The PDK used here is IHP SG13G2 with a modified .lib file: the timing, capacitance and power values were changed, while the .lef, .gds and wire RC files are unchanged. All results below are for the modified .lib, and differ from what the original PDK gives.

[src/rtl/fft_input_loader_if.sv]
// Sample-in / frame-out bus between the upstream sample source, the
// bit-reverse frame loader and the FFT core.
interface fft_input_loader_if #(
  parameter int D_WIDTH     = 64,
  parameter int LOG_2_WIDTH = 6
);
  logic                     flush;
  logic [15:0]              in_sample;
  logic                     in_valid;
  logic                     in_ready;
  logic                     frame_valid;
  logic                     frame_ready;
  logic                     start;
  logic [LOG_2_WIDTH-1:0]   sample_idx;
  logic [16*D_WIDTH-1:0]    output_sig;

  modport master (
    output flush, in_sample, in_valid, frame_ready,
    input  in_ready, frame_valid, start, sample_idx, output_sig
  );

  modport slave (
    input  flush, in_sample, in_valid, frame_ready,
    output in_ready, frame_valid, start, sample_idx, output_sig
  );
endinterface

[src/rtl/fft_input_loader.sv]
// Collects D_WIDTH samples into a frame buffer and hands the frame to the FFT.
// Define FFT_LOADER_BITREV_EN for bit-reversed slot order (DIT input); natural order otherwise.
module fft_loader_slot (
  input  logic        clk,
  input  logic        rst,
  input  logic        we,
  input  logic [15:0] d,
  output logic [15:0] q
);
  always_ff @(posedge clk) begin
    if (rst)     q <= '0;
    else if (we) q <= d;
  end
endmodule

module fft_input_loader #(
  parameter int D_WIDTH     = 64,
  parameter int LOG_2_WIDTH = 6
) (
  input  logic              clk,
  input  logic              rst,
  fft_input_loader_if.slave bus
);
  typedef enum logic {FILL, FULL} state_t;

  state_t                       state;
  logic [LOG_2_WIDTH-1:0]       wr_cnt;
  logic [LOG_2_WIDTH-1:0]       wr_slot;
  logic                         in_ready_r, frame_valid_r, start_r;
  logic                         accept;
  logic [D_WIDTH-1:0]           we;
  logic [D_WIDTH-1:0][15:0]     slot_q;

  // A flush in the same cycle as a valid sample drops that sample.
  assign accept = in_ready_r && bus.in_valid && !bus.flush;

`ifdef FFT_LOADER_BITREV_EN
  always_comb begin
    wr_slot = '0;
    for (int b = 0; b < LOG_2_WIDTH; b++)
      wr_slot[b] = wr_cnt[LOG_2_WIDTH-1-b];
  end
`else
  assign wr_slot = wr_cnt;
`endif

  always_ff @(posedge clk) begin
    if (rst) begin
      state         <= FILL;
      wr_cnt        <= '0;
      in_ready_r    <= 1'b1;
      frame_valid_r <= 1'b0;
      start_r       <= 1'b0;
    end else begin
      start_r <= 1'b0;
      case (state)
        FILL: begin
          if (bus.flush) begin
            wr_cnt <= '0;
          end else if (bus.in_valid) begin
            wr_cnt <= wr_cnt + 1'b1;
            if (wr_cnt == LOG_2_WIDTH'(D_WIDTH-1)) begin
              state         <= FULL;
              in_ready_r    <= 1'b0;
              frame_valid_r <= 1'b1;
              start_r       <= 1'b1;
            end
          end
        end
        FULL: begin
          // Frame is held intact until consumed; flush is deliberately ignored here.
          if (bus.frame_ready) begin
            state         <= FILL;
            wr_cnt        <= '0;
            in_ready_r    <= 1'b1;
            frame_valid_r <= 1'b0;
          end
        end
        default: state <= FILL;
      endcase
    end
  end

  for (genvar k = 0; k < D_WIDTH; k++) begin : g_slot
    assign we[k] = accept && (wr_slot == LOG_2_WIDTH'(k));
    fft_loader_slot u_slot (
      .clk (clk),
      .rst (rst),
      .we  (we[k]),
      .d   (bus.in_sample),
      .q   (slot_q[k])
    );
  end

  assign bus.in_ready    = in_ready_r;
  assign bus.frame_valid = frame_valid_r;
  assign bus.start       = start_r;
  assign bus.sample_idx  = wr_cnt;
  assign bus.output_sig  = slot_q;
endmodule

[src/flat_wrapper.sv]
// flat-port wrapper written by rule: the top's interface ports become plain ports
module fft_input_loader_flat 
#(
  parameter int D_WIDTH     = 64,
  parameter int LOG_2_WIDTH = 6
)
  (clk, rst, bus_flush, bus_in_sample, bus_in_valid, bus_frame_ready, bus_in_ready, bus_frame_valid, bus_start, bus_sample_idx, bus_output_sig);
  fft_input_loader_if #(.D_WIDTH(D_WIDTH), .LOG_2_WIDTH(LOG_2_WIDTH)) bus_i ();
  input  logic clk;
  input  logic rst;
  input wire logic [$bits(bus_i.flush)-1:0] bus_flush;
  input wire logic [$bits(bus_i.in_sample)-1:0] bus_in_sample;
  input wire logic [$bits(bus_i.in_valid)-1:0] bus_in_valid;
  input wire logic [$bits(bus_i.frame_ready)-1:0] bus_frame_ready;
  output wire logic [$bits(bus_i.in_ready)-1:0] bus_in_ready;
  output wire logic [$bits(bus_i.frame_valid)-1:0] bus_frame_valid;
  output wire logic [$bits(bus_i.start)-1:0] bus_start;
  output wire logic [$bits(bus_i.sample_idx)-1:0] bus_sample_idx;
  output wire logic [$bits(bus_i.output_sig)-1:0] bus_output_sig;
  assign bus_i.flush = bus_flush;
  assign bus_i.in_sample = bus_in_sample;
  assign bus_i.in_valid = bus_in_valid;
  assign bus_i.frame_ready = bus_frame_ready;
  assign bus_in_ready = bus_i.in_ready;
  assign bus_frame_valid = bus_i.frame_valid;
  assign bus_start = bus_i.start;
  assign bus_sample_idx = bus_i.sample_idx;
  assign bus_output_sig = bus_i.output_sig;
  fft_input_loader #(.D_WIDTH(D_WIDTH), .LOG_2_WIDTH(LOG_2_WIDTH)) u_core (.clk(clk), .rst(rst), .bus(bus_i));
endmodule
[config.mk]
export PLATFORM = ihp-sg13g2
export DESIGN_NAME = fft_input_loader_flat
export DESIGN_NICKNAME = d
export VERILOG_FILES = /design/src/rtl/fft_input_loader_if.sv /design/src/rtl/fft_input_loader.sv /design/src/flat_wrapper.sv
export SDC_FILE = /design/constraint.sdc
export NUM_CORES = 2
export LEC_CHECK = 0
export BUFFER_PORTS_ARGS = -buffer_cell sg13g2_buf_2
export CORE_AREA = 22 22 370 546
export CTS_CLUSTER_SIZE = 7
export DETAILED_ROUTE_END_ITERATION = 10
export DIE_AREA = 0 0 392 568
export GPL_TIMING_DRIVEN = 0
export LIB_FILES = /design/modified/sg13g2_stdcell_typ_1p20V_25C.lib
export PLACE_DENSITY = 0.74
export SLEW_MARGIN = 30
export SYNTH_ARGS = -nofsm -noshare
export SYNTH_HDL_FRONTEND = slang
export SYNTH_HIERARCHICAL = 1
export SYNTH_SLANG_ARGS = --single-unit
[constraint.sdc]
create_clock -name clk -period 1.6 [get_ports clk]
set_input_delay 0.32 -clock clk [delete_from_list [all_inputs] [get_ports clk]]
set_output_delay 0.32 -clock clk [all_outputs]
set_load 0.03 [all_outputs]
[ihp-sg13g2_excerpts/config.mk]
# Some lines of ihp-sg13g2/config.mk
# The design's config.mk overrides what is set with ?=.
export DONT_USE_CELLS += \
sg13g2_lgcp_1 \
sg13g2_sighold \
sg13g2_slgcp_1 \
sg13g2_dfrbp_2
export IO_PLACER_V ?= Metal2
export IO_PLACER_H ?= Metal3
export CORE_MARGIN ?= 17.5
export PLACE_DENSITY ?= 0.65
export MIN_ROUTING_LAYER    ?= Metal2
export MAX_ROUTING_LAYER    ?= Metal5
[ihp-sg13g2_excerpts/tech.lef]
# Some lines of ihp-sg13g2/lef/sg13g2_tech.lef
LAYER Metal1
  TYPE ROUTING ;
  DIRECTION HORIZONTAL ;
  PITCH 0.42 ;
  WIDTH 0.16 ;
END Metal1
LAYER Metal2
  TYPE ROUTING ;
  DIRECTION VERTICAL ;
  PITCH 0.48 ;
  WIDTH 0.20 ;
END Metal2
LAYER Metal3
  TYPE ROUTING ;
  DIRECTION HORIZONTAL ;
  PITCH 0.42 ;
  WIDTH 0.20 ;
END Metal3
LAYER Metal4
  TYPE ROUTING ;
  DIRECTION VERTICAL ;
  PITCH 0.48 ;
  WIDTH 0.20 ;
END Metal4
LAYER Metal5
  TYPE ROUTING ;
  DIRECTION HORIZONTAL ;
  PITCH 0.42 ;
  WIDTH 0.20 ;
END Metal5
# Some lines of ihp-sg13g2/lef/sg13g2_stdcell.lef
SITE CoreSite
  CLASS CORE ;
  SIZE 0.48 BY 3.78 ;
END CoreSite
[ihp-sg13g2_excerpts/setRC.tcl]
# Some lines of ihp-sg13g2/setRC.tcl
# kohm/um and pF/um, for estimates until the routed wires are extracted.
set_layer_rc -layer Metal2 -resistance 2.53519E-03 -capacitance 1.69121E-04
set_layer_rc -layer Metal3 -resistance 1.54329E-03 -capacitance 1.82832E-04
set_layer_rc -layer Metal4 -resistance 6.31424E-04 -capacitance 1.66454E-04
set_layer_rc -layer Metal5 -resistance 6.84051E-04 -capacitance 8.57431E-05
set_wire_rc -signal -resistance 2.07259E-03 -capacitance 1.73072E-04
set_wire_rc -clock -resistance 2.48603E-03 -capacitance 1.44812E-04
[ihp-sg13g2_excerpts/modified/cells.lib]
/* modified .lib (not the original values) */
/* An excerpt, not the whole library; the values are the modified ones that the flow read. It holds,
   for a selection of cell families, the type with the most instances after synthesis. It also
   covers part of the worst setup path after synthesis. Delay tables are given for some arcs of that
   path, cut to the rows and columns near its slews and loads. Further tables are examples, with
   their first few index points only. Everything else is left out. */
/* /design/modified/sg13g2_stdcell_typ_1p20V_25C.lib (modified) */
library (sg13g2_stdcell_typ_1p20V_25C) {
  delay_model : table_lookup;
  capacitive_load_unit (1,pf);
  leakage_power_unit : "1pW";
  time_unit : "1ns";
  voltage_unit : "1V";
  nom_voltage : 1.2;
  power_lut_template (POWER_7x7ds1) {
    variable_1 : input_transition_time;
    variable_2 : total_output_net_capacitance;
  }
  lu_table_template (TIMING_DELAY_7x7ds1) {
    variable_1 : input_net_transition;
    variable_2 : total_output_net_capacitance;
  }
  power_lut_template (passive_POWER_7x1ds1) {
    variable_1 : input_transition_time;
  }
  cell (sg13g2_a21oi_1) {
    area : 9.072;
    cell_leakage_power : 66.3967;
    pin (Y) {
      direction : "output";
      function : "!((A1*A2)+B1)";
      timing () {
        related_pin : "A1";
        timing_sense : negative_unate;
        timing_type : combinational;
        cell_rise (TIMING_DELAY_7x7ds1) {
          index_1 ("0.0186, 0.0966");
          index_2 ("0.001, 0.0234, 0.039");
          values ( \
            "0.0272079, 0.103648, 0.155867", \
            "0.0421357, 0.122474, 0.174939" \
          );
        }
      }
      internal_power () {
        related_pin : "B1";
        rise_power (POWER_7x7ds1) {
          index_1 ("0.0186, 0.0966");
          index_2 ("0.001, 0.0234, 0.039");
          values ( \
            "0.00213864, 0.00256534, 0.00252598", \
            "0.00208195, 0.00232801, 0.00237381" \
          );
        }
      }
    }
    pin (A1) {
      direction : "input";
      capacitance : 0.00349615;
    }
    pin (A2) {
      direction : "input";
      capacitance : 0.00353741;
    }
    pin (B1) {
      direction : "input";
      capacitance : 0.00333882;
    }
  }
  cell (sg13g2_and2_1) {
    area : 9.072;
    cell_leakage_power : 56.4201;
    pin (X) {
      direction : "output";
      function : "(A*B)";
      timing () {
        related_pin : "B";
        timing_sense : positive_unate;
        timing_type : combinational;
        cell_rise (TIMING_DELAY_7x7ds1) {
          index_1 ("0.0966, 0.174, 0.3294");
          index_2 ("0.001, 0.0234");
          values ( \
            "0.0885503, 0.14913", \
            "0.106888, 0.16851", \
            "0.13334, 0.197158" \
          );
        }
      }
    }
    pin (A) {
      direction : "input";
      capacitance : 0.00269511;
    }
    pin (B) {
      direction : "input";
      capacitance : 0.00268829;
    }
  }
  cell (sg13g2_buf_4) {
    area : 14.5152;
    pin (X) {
      direction : "output";
      function : "A";
      timing () {
        related_pin : "A";
        timing_sense : positive_unate;
        timing_type : combinational;
        cell_rise (TIMING_DELAY_7x7ds1) {
          index_1 ("0.3294, 0.6408");
          index_2 ("0.001, 0.0936");
          values ( \
            "0.135792, 0.197572", \
            "0.182791, 0.25084" \
          );
        }
      }
    }
    pin (A) {
      direction : "input";
      capacitance : 0.00451662;
    }
  }
  cell (sg13g2_buf_8) {
    area : 23.5872;
    cell_leakage_power : 533.371;
    pin (X) {
      direction : "output";
      function : "A";
    }
    pin (A) {
      direction : "input";
      capacitance : 0.0104503;
    }
  }
  cell (sg13g2_dfrbpq_1) {
    area : 48.9888;
    cell_leakage_power : 188.891;
    pin (Q) {
      direction : "output";
      function : "IQ";
      timing () {
        related_pin : "CLK";
        timing_sense : non_unate;
        timing_type : rising_edge;
        cell_rise (TIMING_DELAY_7x7ds1) {
          index_1 ("0.0186, 0.0966");
          index_2 ("0.039, 0.0648");
          values ( \
            "0.172167, 0.218882", \
            "0.197037, 0.24352" \
          );
        }
      }
    }
    pin (CLK) {
      direction : "input";
      capacitance : 0.00321283;
      internal_power () {
        rise_power (passive_POWER_7x1ds1) {
          index_1 ("0.0186, 0.0966, 0.174");
          values ( \
            "0.00695948, 0.00671611, 0.00673275" \
          );
        }
      }
    }
    pin (D) {
      direction : "input";
      capacitance : 0.00164676;
    }
    pin (RESET_B) {
      direction : "input";
      capacitance : 0.00590053;
    }
    ff (IQ,IQN) {
      clear : "RESET_B'";
      clocked_on : "CLK";
      next_state : "D";
    }
  }
  cell (sg13g2_inv_1) {
    area : 5.4432;
    cell_leakage_power : 22.0511;
    pin (Y) {
      direction : "output";
      function : "!(A)";
      timing () {
        related_pin : "A";
        timing_sense : negative_unate;
        timing_type : combinational;
        cell_rise (TIMING_DELAY_7x7ds1) {
          index_1 ("0.0186, 0.0966, 0.174");
          index_2 ("0.001, 0.0234, 0.039");
          values ( \
            "0.0213873, 0.0882928, 0.133262", \
            "0.0414267, 0.132474, 0.179236", \
            "0.0514377, 0.167471, 0.219686" \
          );
        }
      }
    }
    pin (A) {
      direction : "input";
      capacitance : 0.0028101;
    }
  }
  cell (sg13g2_mux2_1) {
    area : 18.144;
    cell_leakage_power : 169.974;
    pin (X) {
      direction : "output";
      function : "(!S*A0)+(S*A1)";
      timing () {
        related_pin : "A0";
        timing_sense : positive_unate;
        timing_type : combinational;
        cell_rise (TIMING_DELAY_7x7ds1) {
          index_1 ("0.0186, 0.0966, 0.174");
          index_2 ("0.001, 0.0234");
          values ( \
            "0.0544337, 0.103091", \
            "0.0789026, 0.127789", \
            "0.0955535, 0.145055" \
          );
        }
      }
    }
    pin (A0) {
      direction : "input";
      capacitance : 0.00266933;
    }
    pin (A1) {
      direction : "input";
      capacitance : 0.00276923;
    }
    pin (S) {
      direction : "input";
      capacitance : 0.0048483;
    }
  }
  cell (sg13g2_nand2_1) {
    area : 7.2576;
    cell_leakage_power : 41.4353;
    pin (Y) {
      direction : "output";
      function : "!(A*B)";
      timing () {
        related_pin : "A";
        timing_sense : negative_unate;
        timing_type : combinational;
        cell_fall (TIMING_DELAY_7x7ds1) {
          index_1 ("0.0186, 0.0966, 0.174");
          index_2 ("0.001, 0.0234, 0.039");
          values ( \
            "0.0241194, 0.0993136, 0.150306", \
            "0.042345, 0.132479, 0.184142", \
            "0.0526182, 0.160958, 0.216152" \
          );
        }
      }
      internal_power () {
        related_pin : "B";
        rise_power (POWER_7x7ds1) {
          index_1 ("0.0186, 0.0966, 0.174");
          index_2 ("0.001, 0.0234");
          values ( \
            "0.00126598, 0.00136173", \
            "0.00116697, 0.00127338", \
            "0.00124248, 0.00123336" \
          );
        }
      }
    }
    pin (A) {
      direction : "input";
      capacitance : 0.0026262;
    }
    pin (B) {
      direction : "input";
      capacitance : 0.00271009;
    }
  }
  cell (sg13g2_nor2_1) {
    area : 7.2576;
    cell_leakage_power : 31.5109;
    pin (Y) {
      direction : "output";
      function : "!(A+B)";
    }
    pin (A) {
      direction : "input";
      capacitance : 0.00273661;
    }
    pin (B) {
      direction : "input";
      capacitance : 0.00262715;
    }
  }
  cell (sg13g2_nor4_1) {
    area : 10.8864;
    pin (Y) {
      direction : "output";
      function : "!(A+B+C+D)";
      timing () {
        related_pin : "D";
        timing_sense : negative_unate;
        timing_type : combinational;
        cell_rise (TIMING_DELAY_7x7ds1) {
          index_1 ("0.0966, 0.174");
          index_2 ("0.0234, 0.039");
          values ( \
            "0.395453, 0.594459", \
            "0.424723, 0.623561" \
          );
        }
      }
    }
    pin (A) {
      direction : "input";
      capacitance : 0.00268807;
    }
    pin (B) {
      direction : "input";
      capacitance : 0.0027027;
    }
    pin (C) {
      direction : "input";
      capacitance : 0.0026751;
    }
    pin (D) {
      direction : "input";
      capacitance : 0.00254933;
    }
  }
  cell (sg13g2_o21ai_1) {
    area : 9.072;
    cell_leakage_power : 78.5168;
    pin (Y) {
      direction : "output";
      function : "!((A1+A2)*B1)";
      timing () {
        related_pin : "A1";
        timing_sense : negative_unate;
        timing_type : combinational;
        cell_rise (TIMING_DELAY_7x7ds1) {
          index_1 ("0.0186, 0.0966, 0.174");
          index_2 ("0.001, 0.0234");
          values ( \
            "0.0695152, 0.232572", \
            "0.0991622, 0.266273", \
            "0.118439, 0.295116" \
          );
        }
      }
    }
    pin (A1) {
      direction : "input";
      capacitance : 0.00340527;
    }
    pin (A2) {
      direction : "input";
      capacitance : 0.00337401;
    }
    pin (B1) {
      direction : "input";
      capacitance : 0.00324173;
    }
  }
  cell (sg13g2_or4_2) {
    area : 16.3296;
    cell_leakage_power : 91.8459;
    pin (X) {
      direction : "output";
      function : "(A+B+C+D)";
      timing () {
        related_pin : "A";
        timing_sense : positive_unate;
        timing_type : combinational;
        cell_rise (TIMING_DELAY_7x7ds1) {
          index_1 ("0.0186, 0.0966, 0.174");
          index_2 ("0.001, 0.0468, 0.078");
          values ( \
            "0.0598405, 0.118069, 0.152224", \
            "0.0947862, 0.153208, 0.187333", \
            "0.120225, 0.180034, 0.213938" \
          );
        }
      }
    }
    pin (A) {
      direction : "input";
      capacitance : 0.00285039;
    }
    pin (B) {
      direction : "input";
      capacitance : 0.00276959;
    }
    pin (C) {
      direction : "input";
      capacitance : 0.00273449;
    }
    pin (D) {
      direction : "input";
      capacitance : 0.00263965;
    }
  }
  cell (sg13g2_tiehi) {
    area : 7.2576;
    cell_leakage_power : 38.3236;
    pin (L_HI) {
      direction : "output";
      function : "1";
    }
  }
}
(results with the modified .lib)
**Cells and area after synthesis, for the excerpt's cell types**

Instances and area:

| cell type | count | area of all instances (sq um) |
|---|---|---|
| nand2_1 | 1041 | 7555.2 |
| dfrbpq_1 | 1034 | 50654.4 |
| a21oi_1 | 1030 | 9344.2 |
| buf_8 | 128 | 3019.2 |
| nor2_1 | 73 | 529.8 |
| tiehi | 65 | 471.7 |
| buf_4 | 64 | 929.0 |
| and2_1 | 5 | 45.4 |
| o21ai_1 | 5 | 45.4 |
| inv_1 | 2 | 10.9 |
| mux2_1 | 1 | 18.1 |
| or4_2 | 1 | 16.3 |
| nor4_1 | 1 | 10.9 |
| types not in the excerpt (14) | 1122 | 10202.4 |
| all cells | 4572 | 82852.8 |

**Worst setup path after synthesis, arc by arc**

Ideal clock, no wire load.

- Path type: flip-flop to flip-flop
- Clock arrival at the launching flip-flop: 0.0000 ns

Arcs:

| cell type | arc | edges | slew at the input (ns) | fanout | load (pF) | cell delay (ns) | output arrival (ns) |
|---|---|---|---|---|---|---|---|
| dfrbpq_1 | CLK to Q | rise to rise | 0.0000 | 10 | 0.0553 | 0.1958 | 0.1958 |
| and2_1 | B to X | rise to rise | 0.1501 | 4 | 0.0110 | 0.1286 | 0.3243 |
| nand4_1 | D to Y | rise to fall | 0.0526 | 3 | 0.0077 | 0.1185 | 0.4428 |
| nor4_1 | D to Y | fall to rise | 0.1032 | 5 | 0.0301 | 0.4833 | 0.9262 |
| buf_4 | A to X | rise to rise | 0.5935 | 10 | 0.0266 | 0.1942 | 1.1204 |
| nand2_1 | A to Y | rise to fall | 0.0487 | 1 | 0.0035 | 0.0403 | 1.1607 |
| a21oi_1 | A1 to Y | fall to rise | 0.0306 | 1 | 0.0016 | 0.0317 | 1.1924 |

- Arrival: 1.1924 ns
- Required time: 1.5235 ns
- Path slack: 0.3311 ns

(results with the modified .lib)
==> summary.txt <==
CTS
  – H-tree depth: 5
  – Number of clock sinks: 1,034
  – TritonCTS clock tree: done
  – Clk buf depth: 4
  – Cts bufs inserted: 197
  – Root Buffer Master: buf_16
  – Worst-Skew Late Latency: 0.32 ns
  – Clk pin slew, worst setup/hold paths: 0.02 ns

Floorplanning
  – Initial Util: 0.457
  – I/O pin cnt: 1,054
  – Chip width: 392 um
  – Row Count: 138
  – CORE AREA: 181,000 sq um
  – # Taps: 0
  – Die H: 568 um
  – Die area: 223,000 sq um

Status
  – Status: finished, violations left
  – Failing checks: fanout limit

GRT
  – Pin count of the biggest net entering global routing: 17
  – Antenna violations before repair: 10
  – Global-route wire length before repair: 387,000 um
  – Number of global-route vias before repair: 40,842
  – Grt ovf: 0
  – Global-route usage over all layers: 0.162

Drt
  – Metal2 Wirelength: 139,000 um
  – # DRC: 0
  – DR WL/cell: 39.1 um
  – DR WL Metal4: 20,900 um
  – Via/cell ratio: 5.84
  – DR pass1 iterations: 7
  – DRT antenna net count: 0
  – Initial DRC Count: 3,501
  – Metal3 wire length: 127,000 um
  – Wirelength, routed: 287,000 um
  – Total number of vias: 42,960
  – Top layer in use: Metal5

Placed design
  – Post-DP Area: 103,000 sq um
  – GPL Wtd Cong: 0.676
  – PortBufs: 1,053
  – Place WS: -0.689 ns
  – Final HPWL DP: 227,000 um

Worst hold path
  – Hold endpoint: u_core/bus.frame_valid$_SDFFE_PP0P_
  – Hold crit path type: primary input to flop
  – Hold depth: 3
  – Min-delay src: bus_frame_ready

Yosys
  – Synthesized area per cell: 18.1 sq um
  – Seq/Total Area, Yosys: 0.611
  – Post-Syn Area: 82,900 sq um
  – Synth Register Bits: 1,034
  – Post-synthesis cell type count: 27
  – Yosys warns: 68
  – Post-Syn Instances: 4,572

Layout
  – P&R area growth vs syn: 36.9%
  – Fillers: 8,914
  – Nets@finish: 7,362
  – Most common cell after layout, fill and taps aside: buf_2
  – Share of cells above drive strength 1: 0.222
  – Final Cell Area: 113,000 sq um
  – Commonest cells after routing, fill and taps aside: buf_2 (1,132), dfrbpq_1 (1,034), tiehi (1,034)
  – Layout Utilization: 0.626

Worst setup path
  – CP max FO: 8
  – CP peak stage delay: 0.55 ns
  – CP arrival: 1.82 ns
  – Worst reg-to-reg setup slack: 0.02 ns
  – Startpoint types: flop
  – Crit path depth: 7
  – Critical Path Slowest Stage Cell: nor2_1
  – Reg2reg end: u_core/g_slot[47].u_slot/q[5]$_SDFFE_PP0P_
  – Worst r2r path cells: 7
  – Crit path top cell by count: buf_1
  – Critical R2R Launch: u_core/bus.sample_idx[2]$_SDFFE_PP0P_
  – Top delay family on crit path: simple AND/OR/NAND/NOR gates
  – CP Class: flop to flop
  – WP buf/inv: 3
  – Worst Path Required: 1.84 ns
  – Crit end category: flop
  – CP cell instances: buf_1 -> nand4_1 -> nor2_1 -> buf_4 -> buf_1 -> nand2_1 -> a21oi_1

Timing
  – Final slew viol count: 0
  – Max-fanout violation count: 2
  – Worst-Margin Slew: 0.566 ns
  – Post-route minimum period: 1.58 ns
  – Unrepaired setup endpoints after global routing: yes
  – Max-slew headroom: 0.774
  – Finish-stage setup viols: 0
  – Final hold slack: 0.184 ns
  – Max frequency: 632 MHz
  – Setup skew after layout: 0.0110 ns
  – Final period utilization: 0.988
  – Final Worst Setup Slack: 0.0185 ns
  – Hold Violations, Final: 0

Pwr
  – PD cells: 406 nW/um^2
  – VDD IR max: 35.4 mV
  – Static Leak: 3230 nW

Flow run
  – Max-Cap Viols: 0
[power by group]
group          total, W  internal, W  switching [W]
sequential       0.0221       0.0221      0.0000103
clock            0.0224       0.0124         0.0100
combinational   0.00155     0.000146        0.00141
[synthesized netlist by cell type]
| library cell | count | area share |
|---|---|---|
| nor2b_2 | 1 | 0.00015 |
| or2_1 | 1 | 0.00011 |
| or2_2 | 1 | 0.00013 |
| nand3b_1 | 2 | 0.00031 |
| or4_2 | 1 | 0.00020 |
| o21ai_1 | 5 | 0.00055 |
| nand2_1 | 1041 | 0.091 |
| nand4_1 | 2 | 0.00026 |
| and2_1 | 5 | 0.00055 |
| mux2_1 | 1 | 0.00022 |
| dfrbpq_1 | 1034 | 0.61 |
| nand2b_1 | 1026 | 0.11 |
| buf_4 | 64 | 0.011 |
| buf_2 | 64 | 0.0070 |
| nor2b_1 | 5 | 0.00055 |
| tiehi | 65 | 0.0057 |
| a21o_1 | 1 | 0.00015 |
| nor3_2 | 1 | 0.00020 |
| buf_1 | 8 | 0.00070 |
| inv_1 | 2 | 0.00013 |
| nand3_1 | 8 | 0.00088 |
| and4_1 | 1 | 0.00018 |
| buf_8 | 128 | 0.036 |
| nor2_1 | 73 | 0.0064 |
| nor4_1 | 1 | 0.00013 |
| a21oi_1 | 1030 | 0.11 |
| or4_1 | 1 | 0.00018 |
[registers in the layout (all words and copies together) (netlist names)]
name	flops
u_core/bus.start	1
u_core/bus.frame_valid	1
u_core/state	1
u_core/g_slot.u_slot/q	1024
u_core/bus.in_ready	1
u_core/bus.sample_idx	6
[worst reg2reg max path: cells and delay by family (launching register included)]
kind                   cells  stage delay (ns)
flip-flops                 1             0.13
buffers and inverters      3             0.41
AO/OA/AOI/OAI              1             0.05
AND/OR/NAND/NOR            3             0.91
[worst max path at each step]
| stage | start | endpoint | slack [ns] |
|---|---|---|---|
| after global placement | rst | u_core/state$_SDFF_PP0_ | -2.50 |
| after global routing | u_core/bus.sample_idx[0]$_SDFFE_PP0P_ | u_core/g_slot[55].u_slot/q[12]$_SDFFE_PP0P_ | -0.08 |
| after floorplan | u_core/bus.sample_idx[2]$_SDFFE_PP0P_ | u_core/g_slot[31].u_slot/q[10]$_SDFFE_PP0P_ | 0.33 |
| final | u_core/bus.sample_idx[2]$_SDFFE_PP0P_ | u_core/g_slot[47].u_slot/q[5]$_SDFFE_PP0P_ | 0.02 |
| after detailed placement | bus_flush | u_core/g_slot[5].u_slot/q[6]$_SDFFE_PP0P_ | -0.69 |
| after CTS | u_core/bus.sample_idx[1]$_SDFFE_PP0P_ | u_core/g_slot[18].u_slot/q[11]$_SDFFE_PP0P_ | -0.03 |
[per-stage QoR]
stage          TNS (ns)  total power (W)  instances
2_1_floorplan         0           0.0227       5541
3_3_place_gp   -2098.51           0.0235       6594
3_5_place_dp    -347.21           0.0238       7099
4_1_cts          -0.375           0.0459       7322
5_1_grt           -1.51           0.0470       7352
6_report              0           0.0461       7355
[area by class of cell]
class	count	area [sq um]	share of cell area
antenna	3	16.3	0.000144
buffer	264	4590	0.0405
clock buffer	209	9480	0.0836
clock inverter	1	7.26	0.0000640
inverter	2	10.9	0.0000960
multi-input combinational	3207	27400	0.242
sequential	1034	50700	0.447
tie	1034	7500	0.0662
timing repair buffer	1601	13800	0.121
[layer usage]
metal   GRT usage  up-vias
Metal5          0        -
Metal4     0.0176       38
Metal3      0.252     1926
Metal2      0.392    20779
Metal1          -    20217
[logic make-up after synthesis]
| logic type | after synthesis | share of synthesized area |
|---|---|---|
| multiplexers | 1 | 0.000219 |
| buffers and inverters | 266 | 0.0555 |
| AND/OR/NAND/NOR | 2170 | 0.214 |
| other | 65 | 0.00569 |
| flip-flops | 1034 | 0.611 |
| AO/OA/AOI/OAI | 1036 | 0.113 |
[repair_timing]
item,in CTS,in global routing
pin swaps,11,16
setup buffers,13,30
gates resized for setup,67,13
endpoints found under the setup margin,863,658
hold buffers,0,0
endpoints found under the hold margin,0,0
Note: power is estimated with default switching activity, not from simulation.
